File: config.mk
export PLATFORM = asap7
export DESIGN_NAME = inst_decode_pipe
export DESIGN_NICKNAME = d
export VERILOG_FILES = /design/src/rtl/inst_decode_pipe_pkg.sv /design/src/rtl/inst_decode_pipe_queue.sv /design/src/rtl/inst_decode_pipe.sv
export SDC_FILE = /design/constraint.sdc
export NUM_CORES = 1
export LEC_CHECK = 0
export BUFFER_PORTS_ARGS = -buffer_cell BUFx2_ASAP7_75t_R
export CAP_MARGIN = 20
export CORE_MARGIN = 0.5
export CORE_UTILIZATION = 40
export CORNER = TC
export DETAILED_ROUTE_END_ITERATION = 12
export PLACE_DENSITY = 0.57
export REMOVE_ABC_BUFFERS = 1
export SYNTH_ARGS = -nofsm -noshare
export SYNTH_HDL_FRONTEND = slang
export SYNTH_SLANG_ARGS = --single-unit
File: constraint.sdc
# times in ps, capacitances in fF
create_clock -name iClk -period 1050 [get_ports iClk]
set_input_delay 210 -clock iClk [delete_from_list [all_inputs] [get_ports iClk]]
set_output_delay 210 -clock iClk [all_outputs]
set_load 1 [all_outputs]
File: src/rtl/inst_decode_pipe_pkg.sv
// Shared decode definitions for inst_decode_pipe: opcodes, type encoding,
// decoded-instruction record and the pure RV32/RV64 base decode function.
package inst_decode_pipe_pkg;

   localparam int unsigned cXLEN = 64;

   localparam logic [6:0] OP_R      = 7'b0110011;
   localparam logic [6:0] OP_IMM    = 7'b0010011;
   localparam logic [6:0] OP_LOAD   = 7'b0000011;
   localparam logic [6:0] OP_JALR   = 7'b1100111;
   localparam logic [6:0] OP_SYSTEM = 7'b1110011;
   localparam logic [6:0] OP_STORE  = 7'b0100011;
   localparam logic [6:0] OP_BRANCH = 7'b1100011;
   localparam logic [6:0] OP_LUI    = 7'b0110111;
   localparam logic [6:0] OP_AUIPC  = 7'b0010111;
   localparam logic [6:0] OP_JAL    = 7'b1101111;

   typedef enum logic [5:0] {
      T_NONE = 6'b000000,
      T_R    = 6'b000001,
      T_I    = 6'b000010,
      T_S    = 6'b000100,
      T_B    = 6'b001000,
      T_U    = 6'b010000,
      T_J    = 6'b100000
   } inst_type_e;

   typedef struct packed {
      logic [4:0]       rs1;
      logic [4:0]       rs2;
      logic [4:0]       rd;
      logic [2:0]       f3;
      logic [6:0]       f7;
      logic [cXLEN-1:0] imm;
      logic [6:0]       opcode;
      logic [cXLEN-1:0] curPc;
      inst_type_e       itype;
      logic             illegal;
   } dec_t;

   // Immediates are sign-extended to cXLEN; narrower cores take the low bits.
   function automatic dec_t decode_inst(input logic [31:0] inst, input logic [cXLEN-1:0] pc);
      dec_t d;
      d.rs1     = inst[19:15];
      d.rs2     = inst[24:20];
      d.rd      = inst[11:7];
      d.f3      = inst[14:12];
      d.f7      = inst[31:25];
      d.opcode  = inst[6:0];
      d.curPc   = pc;
      d.imm     = '0;
      d.itype   = T_NONE;
      d.illegal = 1'b0;
      if (inst[1:0] != 2'b11) begin
         d.illegal = 1'b1;
      end else begin
         case (inst[6:0])
            OP_R: d.itype = T_R;
            OP_IMM, OP_LOAD, OP_JALR, OP_SYSTEM: begin
               d.itype = T_I;
               d.imm   = {{(cXLEN-12){inst[31]}}, inst[31:20]};
            end
            OP_STORE: begin
               d.itype = T_S;
               d.imm   = {{(cXLEN-12){inst[31]}}, inst[31:25], inst[11:7]};
            end
            OP_BRANCH: begin
               d.itype = T_B;
               d.imm   = {{(cXLEN-13){inst[31]}}, inst[31], inst[7], inst[30:25], inst[11:8], 1'b0};
            end
            OP_LUI, OP_AUIPC: begin
               d.itype = T_U;
               d.imm   = {{(cXLEN-32){inst[31]}}, inst[31:12], 12'b0};
            end
            OP_JAL: begin
               d.itype = T_J;
               d.imm   = {{(cXLEN-21){inst[31]}}, inst[31], inst[19:12], inst[20], inst[30:21], 1'b0};
            end
            default: d.illegal = 1'b1;
         endcase
      end
      return d;
   endfunction

endpackage

File: src/rtl/inst_decode_pipe_queue.sv
// inst_queue: synchronous FIFO holding {pc, instruction} words for the decode stage.
module inst_queue #(
   parameter int unsigned DEPTH = 4,
   parameter int unsigned WIDTH = 64
) (
   input  logic                         iClk,
   input  logic                         iRst,
   input  logic                         iFlush,
   input  logic                         iPush,
   input  logic                         iPop,
   input  logic [WIDTH-1:0]             iData,
   output logic [WIDTH-1:0]             oData,
   output logic                         oFull,
   output logic                         oEmpty,
   output logic [$clog2(DEPTH+1)-1:0]   oLevel
);

   localparam int unsigned PW = $clog2(DEPTH);
   localparam int unsigned LW = $clog2(DEPTH+1);

   logic [WIDTH-1:0] mem [DEPTH];
   logic [PW-1:0]    wp;
   logic [PW-1:0]    rp;
   logic [LW-1:0]    level;
   logic             do_push;
   logic             do_pop;

   assign oFull   = (level == LW'(DEPTH));
   assign oEmpty  = (level == '0);
   assign oLevel  = level;
   assign oData   = mem[rp];
   assign do_push = iPush && !oFull;
   assign do_pop  = iPop && !oEmpty;

   always_ff @(posedge iClk) begin
      if (iRst || iFlush) begin
         wp    <= '0;
         rp    <= '0;
         level <= '0;
      end else begin
         if (do_push) wp <= wp + PW'(1);
         if (do_pop)  rp <= rp + PW'(1);
         case ({do_push, do_pop})
            2'b10:   level <= level + LW'(1);
            2'b01:   level <= level - LW'(1);
            default: level <= level;
         endcase
      end
   end

   always_ff @(posedge iClk) begin
      if (do_push && !iRst && !iFlush) mem[wp] <= iData;
   end

endmodule

File: src/rtl/inst_decode_pipe.sv
// Elastic decode stage: input queue followed by CYCLE_NUM decode registers.
// DECODE_ILLEGAL_TRAP_EN: deliver illegal words flagged; otherwise replace with NOP.
module inst_decode_pipe
   import inst_decode_pipe_pkg::*;
#(
   parameter int unsigned XLEN      = 32,
   parameter int unsigned DEPTH     = 4,
   parameter int unsigned CYCLE_NUM = 2
) (
   input  logic                        iClk,
   input  logic                        iRst,
   input  logic [31:0]                 iInst,
   input  logic [XLEN-1:0]             iCurPC,
   input  logic                        iValid,
   output logic                        oReady,
   input  logic                        iFlushPipe,
   input  logic                        iReady,
   output logic                        oValid,
   output logic [4:0]                  oRs1Addr,
   output logic [4:0]                  oRs2Addr,
   output logic [4:0]                  oRdAddr,
   output logic [2:0]                  oF3,
   output logic [6:0]                  oF7,
   output logic [6:0]                  oOpcode,
   output logic [XLEN-1:0]             oImm,
   output logic [XLEN-1:0]             oCurPc,
   output logic [5:0]                  oInstType,
   output logic                        oIllegal,
   output logic [$clog2(DEPTH+1)-1:0]  oLevel
);

   logic [XLEN+31:0]       q_rdata;
   logic                   q_full;
   logic                   q_empty;
   logic                   push;
   logic                   pop;
   logic                   advance;
   logic [CYCLE_NUM-1:0]   vld;
   dec_t                   stg [CYCLE_NUM];
   dec_t                   dec_in;
   dec_t                   last;

   assign oReady  = !q_full && !iFlushPipe;
   assign push    = iValid && oReady;
   assign oValid  = vld[CYCLE_NUM-1];
   assign advance = !(oValid && !iReady);
   assign pop     = !q_empty && advance && !iFlushPipe;

   inst_queue #(
      .DEPTH (DEPTH),
      .WIDTH (XLEN+32)
   ) u_queue (
      .iClk   (iClk),
      .iRst   (iRst),
      .iFlush (iFlushPipe),
      .iPush  (push),
      .iPop   (pop),
      .iData  ({iCurPC, iInst}),
      .oData  (q_rdata),
      .oFull  (q_full),
      .oEmpty (q_empty),
      .oLevel (oLevel)
   );

   always_comb begin
      dec_in = decode_inst(q_rdata[31:0], cXLEN'(q_rdata[XLEN+31:32]));
`ifndef DECODE_ILLEGAL_TRAP_EN
      if (dec_in.illegal) begin
         dec_in.rs1     = '0;
         dec_in.rs2     = '0;
         dec_in.rd      = '0;
         dec_in.f3      = '0;
         dec_in.f7      = '0;
         dec_in.imm     = '0;
         dec_in.opcode  = OP_IMM;
         dec_in.itype   = T_I;
         dec_in.illegal = 1'b0;
      end
`endif
   end

   // Stage payloads load only with a valid word so outputs keep the last delivery.
   always_ff @(posedge iClk) begin
      if (iRst) begin
         vld <= '0;
         for (int unsigned i = 0; i < CYCLE_NUM; i++) stg[i] <= '0;
      end else if (iFlushPipe) begin
         vld <= '0;
      end else if (advance) begin
         vld[0] <= pop;
         if (pop) stg[0] <= dec_in;
         for (int unsigned i = 1; i < CYCLE_NUM; i++) begin
            vld[i] <= vld[i-1];
            if (vld[i-1]) stg[i] <= stg[i-1];
         end
      end
   end

   assign last      = stg[CYCLE_NUM-1];
   assign oRs1Addr  = last.rs1;
   assign oRs2Addr  = last.rs2;
   assign oRdAddr   = last.rd;
   assign oF3       = last.f3;
   assign oF7       = last.f7;
   assign oOpcode   = last.opcode;
   assign oImm      = last.imm[XLEN-1:0];
   assign oCurPc    = last.curPc[XLEN-1:0];
   assign oInstType = last.itype;

`ifdef DECODE_ILLEGAL_TRAP_EN
   assign oIllegal = last.illegal;
`else
   logic unused_illegal;
   assign oIllegal       = 1'b0;
   assign unused_illegal = last.illegal;
`endif

   if (XLEN < cXLEN) begin : g_trunc
      logic unused_hi;
      assign unused_hi = ^{last.imm[cXLEN-1:XLEN], last.curPc[cXLEN-1:XLEN]};
   end

endmodule

==> results of run 1 <==
-- final cells by class --
cell class	count	area, um2
clock buffer	41	11.12
tap	248	7.232
clock inverter	6	0.8748
timing repair buffer	198	15.78
multi-input combinational	1254	123.0
tie	1	0.04374
fill	3604	414.4
sequential	469	136.8
inverter	251	11.02
-- power groups by stage --
stage	logic (uW)	registers, uW	clock network (uW)
CTS	168	633	420
global placement	166	651	0
global route	177	634	435
finish	168	632	414
floorplan	145	648	0
detailed placement	167	651	0
-- layout by cell type, fill, tap and decap left out, types with 24 or more instances in the layout --
master                  n
AND2x2_ASAP7_75t_R     38
DFFHQNx1_ASAP7_75t_R  467
OAI22x1_ASAP7_75t_R    54
NOR2x1_ASAP7_75t_R    269
OA21x2_ASAP7_75t_R     39
OA211x2_ASAP7_75t_R   127
BUFx16f_ASAP7_75t_R    24
OR2x2_ASAP7_75t_R      26
INVx1_ASAP7_75t_R     248
BUFx2_ASAP7_75t_R     177
OAI21x1_ASAP7_75t_R   113
NAND2x1_ASAP7_75t_R    95
OR3x1_ASAP7_75t_R     141
AO21x1_ASAP7_75t_R    292
-- final timing paths --
path                 endpoint  cells after the start       start
setup / recovery  stg[0][162]                      7    register
hold reg to reg   stg[0][187]                      1  stg[0][20]
hold / removal    stg[0][187]                      1  stg[0][20]
setup reg to reg  stg[0][162]                      7    register
-- critical path: stages, from the launching register on --
cell	delay (ps)
DFFHQNx3_ASAP7_75t_R	140
INVx2_ASAP7_75t_R	119
OR4x1_ASAP7_75t_R	55
AND4x1_ASAP7_75t_R	33
OR5x1_ASAP7_75t_R	96
OA211x2_ASAP7_75t_R	74
OA21x2_ASAP7_75t_R	73
OAI22x1_ASAP7_75t_R	35
-- stage by stage --
step	power [uW]	setup TNS, ps
floorplan	793.3	-31359
global placement	816.2	0
detailed placement	818.2	0
CTS	1222	0
global route	1245	0
finish	1214	0
-- registers in the layout, indices dropped and copies added (netlist names), named ones only --
name / flops
vld: 2
u_queue.rp: 2
u_queue.oLevel: 3
u_queue.wp: 2
u_queue.mem: 256
stg: 202
-- logic make-up after synthesis --
logic type,count (synthesis),share of synthesized area
buffers and inverters,518,0.1086
flip-flops,469,0.4693
XOR/XNOR,6,0.003302
AO/OA/AOI/OAI,654,0.2388
other,1,0.0001501
AND/OR/NAND/NOR,594,0.1799
-- routing by layer --
layer	share of wire	track usage
M2	0.46	0.2244
M3	0.45	0.1666
M4	0.064	0.01930
M5	0.031	0.01730
M6	0	0
M7	0	0
==> metrics.md, run 1 <==
| Metric | Value |
|---|---|
| GP Congestion | 0.5319 |
| Maximum level of the CTS H-tree | 1 |
| Layout-stage area growth over the synthesis result | 4.954% |
| Synth top area share | 0.4693 |
| Endpoint kind of the worst setup timing path | register |
| Pin slew with the least headroom to its limit | 281.1 ps |
| Count of warnings emitted by yosys | 1 |
| Slack of the worst reg-to-reg path | 379 ps |
| Share of the clock period used by the worst path | 0.6392 |
| Post-Route WL | 5796 um |
| Number of clock sinks | 469 |
| Post-cts repair resize count | 0 |
| Per-instance average area after synthesis | 0.1300 um2 |
| Leading cell types by count after synthesis | DFFHQNx1_ASAP7_75t_R, AO21x1_ASAP7_75t_R, NOR2x1_ASAP7_75t_R, BUFx2_ASAP7_75t_R, INVx1_ASAP7_75t_R |
| Overall global routing resource usage | 0.08741 |
| Die extent in x | 27.99 um |
| Port Buffer Count | 175 |
| First-pass GRT wire length | 8995 um |
| Worst min path class | reg -> reg |
| Wire length the detailed router placed on M2 | 2645 um |
| Number of diodes added for antenna fixing | 0 |
| Internal power of the cells | 921.7 uW |
| Crit path max fanout | 62 |
| Max-capacitance violation count | 0 |
| Setup repair after global routing missed its margin | no |
| # rows | 99 |
| Post-synthesis sequential element count | 469 |
| Number of design-rule violations left by the first detailed-router iteration | 439 |
| Longest Clk Path Bufs | 3 |
| Post-synth top flop | DFFHQNx1_ASAP7_75t_R |
| Worst-skew pair later-pin latency | 102 ps |
| Top-level I/O count | 177 |
| Post-place instance area | 293.0 um2 |
| Drt via density | 7.239 |
| Final-stage net count | 2270 |
| Std-Cell Core Area | 720.3 um2 |
| Post-Place Worst Slack | 391.0 ps |
| TritonCTS clock tree | built |
| Buffer type at the clock tree root | BUFx8_ASAP7_75t_R |
| Total length of routed M4 wires | 369 um |
| Maximum number of pins on one net before global-route repair | 105 |
| Util after Layout | 0.4246 |
| Final instance count without filler cells | 2468 |
| Required time at the worst-slack endpoint | 1126 ps |
| Number of endpoints failing setup at the final stage | 0 |
| Post-Place Cells | 2419 |
| Count of cell types in the netlist | 33 |
| Final worst clock skew | 12.37 ps |
| Die span in y | 27.99 um |
| Cts hold-fix bufs | 0 |
| Number of global-route vias before repair | 16854 |
| Combinational power share | 0.138 |
| Clock group share of total power | 0.341 |
| Final Critical Period | 671.2 ps |
| Dominant cell by count in the synthesized netlist | DFFHQNx1_ASAP7_75t_R |
| Net switching power of the design | 292.5 uW |
| Max-slew violations | 0 |
| Post-CTS setup buffer count | 0 |
| Relative slew slack | 0.1215 |
| Worst setup SP type | register |
| Maximum VDD drop | 1.848 mV |
| Status | finished clean |
| Switching share of power | 0.2408 |
| Leading area contributor after synthesis | DFFHQNx1_ASAP7_75t_R |
| Area of the die | 783.5 um2 |
| Post-Synthesis Cell Area | 291.4 um2 |
| Leakage | 0.2776 uW |
| CTS buffer count | 26 |
| Fraction of layout instances using a drive strength above 1 | 0.2234 |
| Number of remaining DRC errors | 0 |
| Final setup slack of the worst path | 378.8 ps |
| Synth Instances | 2242 |
| Data arrival, critical path | 747 ps |
| Wire length per cell | 2.348 um |
| Number of nets still failing antenna checks after routing | 0 |
| Final hold violation count | 0 |
| Clock-pin slew on the worst setup and hold paths | 18 ps |
| Total non-filler cell area in the finished layout | 305.8 um2 |
| Setup Crit Path Kind | reg -> reg |
| Minimum hold slack | 48.00 ps |
| Total length of routed M3 wires | 2602 um |
| Total via count in the routed design | 17865 |
| Total power density per cell area | 3971 nW/um2 |
| Max Clk Rate | 1490 MHz |
| Sum of net half-perimeters after detailed placement | 3582 um |
| Fraction of power consumed by sequential logic | 0.521 |
| Sequential-to-total area share from yosys stat | 0.4693 |
| Cell types with the largest area share after synthesis | DFFHQNx1_ASAP7_75t_R, AO21x1_ASAP7_75t_R, NOR2x1_ASAP7_75t_R |
| Initial core utilization | 0.4046 |
| 1st-pass router iterations | 4 |
| Ys async rst share | 0 |
| Overall overflow remaining after global route | 0 |
Note: power is estimated with default switching activity, not from simulation.
==> run 2, diff against run 1 <==
- clock period: 1050 -> 670 ps (I/O delays scaled with it)
==> metrics.md, run 2 (synthesized netlist as in run 1, its figures left out) <==
| Metric | Value |
|---|---|
| Number of diodes added for antenna fixing | 0 (unchanged) |
| CTS buffer count | 27 (was 26) |
| First-pass GRT wire length | 8871 um (was 8995 um) |
| Initial core utilization | 0.4046 (unchanged) |
| Total via count in the routed design | 17811 (was 17865) |
| Buffer type at the clock tree root | BUFx8_ASAP7_75t_R (unchanged) |
| Wire length per cell | 2.325 um (was 2.348 um) |
| Final instance count without filler cells | 2473 (was 2468) |
| Status | finished with violations (was finished clean) |
| Top-level I/O count | 177 (unchanged) |
| Std-Cell Core Area | 720.3 um2 (unchanged) |
| Most prevalent standard cell on the critical path | OA211x2_ASAP7_75t_R |
| Overall overflow remaining after global route | 0 (unchanged) |
| Final Critical Period | 601.5 ps (was 671.2 ps) |
| Cell count of the worst reg-to-reg path | 7 (unchanged) |
| Fraction of layout instances using a drive strength above 1 | 0.2252 (was 0.2234) |
| Reg with most FFs | u_queue.mem (unchanged) |
| Layout-stage area growth over the synthesis result | 5.264% (was 4.954%) |
| Crit path max fanout | 37 (was 62) |
| Worst min path class | reg -> reg (unchanged) |
| Maximum level of the CTS H-tree | 1 (unchanged) |
| Violations in the final reports | slew limit |
| Post-CTS setup buffer count | 0 (unchanged) |
| Number of endpoints failing setup at the final stage | 0 (unchanged) |
| Drt via density | 7.202 (was 7.239) |
| Hold_sp | stg[0][9] (was stg[0][20]) |
| Pin slew with the least headroom to its limit | 360.3 ps (was 281.1 ps) |
| Maximum number of pins on one net before global-route repair | 131 (was 105) |
| Die span in y | 27.99 um (unchanged) |
| Post-cts repair resize count | 0 (unchanged) |
| Worst-skew pair later-pin latency | 106 ps (was 102 ps) |
| Relative slew slack | -0.1260 (was 0.1215) |
| Worst-case hold path end point | stg[0][176] (was stg[0][187]) |
| Final-stage net count | 2273 (was 2270) |
| 1st-pass router iterations | 4 (unchanged) |
| Port Buffer Count | 175 (unchanged) |
| Total power density per cell area | 6275 nW/um2 (was 3971 nW/um2) |
| Most common library cell in the layout ignoring fill and taps | DFFHQNx1_ASAP7_75t_R (unchanged) |
| Sum of net half-perimeters after detailed placement | 3596 um (was 3582 um) |
| Cts hold-fix bufs | 0 (unchanged) |
| Number of design-rule violations left by the first detailed-router iteration | 348 (was 439) |
| Data arrival, critical path | 675 ps (was 747 ps) |
| Worst R2R End | stg[0][150] (was stg[0][162]) |
| Final hold violation count | 0 (unchanged) |
| Commonest cells after routing, fill and taps aside | DFFHQNx1_ASAP7_75t_R, AO21x1_ASAP7_75t_R, NOR2x1_ASAP7_75t_R, INVx1_ASAP7_75t_R, BUFx2_ASAP7_75t_R (unchanged) |
| Setup Crit Path Kind | reg -> reg (unchanged) |
| Post-Place Cells | 2423 (was 2419) |
| Max Clk Rate | 1663 MHz (was 1490 MHz) |
| Clock-pin slew on the worst setup and hold paths | 17 ps (was 18 ps) |
| Number of global-route vias before repair | 16631 (was 16854) |
| Maximum VDD drop | 3.050 mV (was 1.848 mV) |
| Final worst clock skew | 17.18 ps (was 12.37 ps) |
| Number of clock sinks | 469 (unchanged) |
| Post-Route WL | 5750 um (was 5796 um) |
| Slack of the worst reg-to-reg path | 69 ps (was 379 ps) |
| Slowest cell on the critical path | DFFHQNx2_ASAP7_75t_R (was DFFHQNx3_ASAP7_75t_R) |
| Endpoint kind of the worst setup timing path | register (unchanged) |
| Util after Layout | 0.4259 (was 0.4246) |
| Leakage | 0.2777 uW (was 0.2776 uW) |
| Worst setup SP type | register (unchanged) |
| Number of remaining DRC errors | 0 (unchanged) |
| Area of the die | 783.5 um2 (unchanged) |
| Longest Clk Path Bufs | 3 (unchanged) |
| TritonCTS clock tree | built (unchanged) |
| Sum of negative setup slack | 0 ps (unchanged) |
| CP max stage delay | 100 ps (was 140 ps) |
| Number of flip-flops in the largest register | 256 (unchanged) |
| Max-slew violations | 31 (was 0) |
| Required time at the worst-slack endpoint | 744 ps (was 1126 ps) |
| Die extent in x | 27.99 um (unchanged) |
| Overall global routing resource usage | 0.08594 (was 0.08741) |
| # rows | 99 (unchanged) |
| Number of nets still failing antenna checks after routing | 0 (unchanged) |
| Share of the clock period used by the worst path | 0.8977 (was 0.6392) |
| GP Congestion | 0.5345 (was 0.5319) |
| Crit path cell chain | INVx2 -> OA211x2 -> OR2x2 -> OR5x1 -> OA211x2 -> OA21x2 -> OAI22x1 (was INVx2 -> OR4x1 -> AND4x1 -> OR5x1 -> OA211x2 -> OA21x2 -> OAI22x1) |
| Number of cells on the worst hold path | 1 (unchanged) |
| Setup repair after global routing missed its margin | no (unchanged) |
| Max-capacitance violation count | 0 (unchanged) |
==> run 2: worst max path at each step <==
| stage | startpoint | to | slack [ps] | depth (start not counted) |
|---|---|---|---|---|
| 6_report | register | stg[0][150] | 69 | 7 |
| 2_1_floorplan | register | stg[0][140] | -867 | 7 |
| 3_5_place_dp | register | stg[0][150] | 84 | 7 |
| 5_1_grt | register | stg[0][150] | 44 | 7 |
| 4_1_cts | register | stg[0][150] | 69 | 7 |
| 3_3_place_gp | register | stg[0][162] | 87 | 7 |
==> run 2: worst max-delay path, delay by kind of cell (launching register included) <==
kind	cells	cell delay, ps
compound gates	4	257
simple gates	2	120
flops	1	100
buf+inv	1	79
==> run 2: per-layer routing <==
metal  track usage  routed length [um]  up-vias  share of wire
M7               0                   0        -              0
M6               0                   0        0              0
M5         0.01805                 179        2          0.031
M4         0.02184                 411      128          0.071
M3          0.1646                2608      674           0.45
M2          0.2162                2551     9800           0.44
M1               -                   -     7207              -
==> run 2: final cells by class <==
type	count	area [um2]
clock buffer	41	11.40
fill	3553	413.5
tap	248	7.232
sequential	469	136.8
timing repair buffer	200	15.72
inverter	251	11.02
multi-input combinational	1254	123.0
clock inverter	9	1.560
tie	1	0.04374
==> run 2: where the power goes <==
part	switching, uW	total, uW	internal, uW
Clock	303	671	368
Combinational	112	263	151
Sequential	52.2	991	939
Total	467	1920	1460
==> run 2: stage by stage <==
stage                     setup WS, ps  area, um2  hold slack, ps  power [uW]
after floorplan                 -866.8      270.8           50.16        1243
after global placement           87.23      293.8           51.16        1280
after detailed placement         83.64      293.8           51.33        1283
after CTS                        69.06      306.7           44.48        1936
after global routing             44.21      306.7           39.84        1973
final                            68.54      306.7           36.01        1925
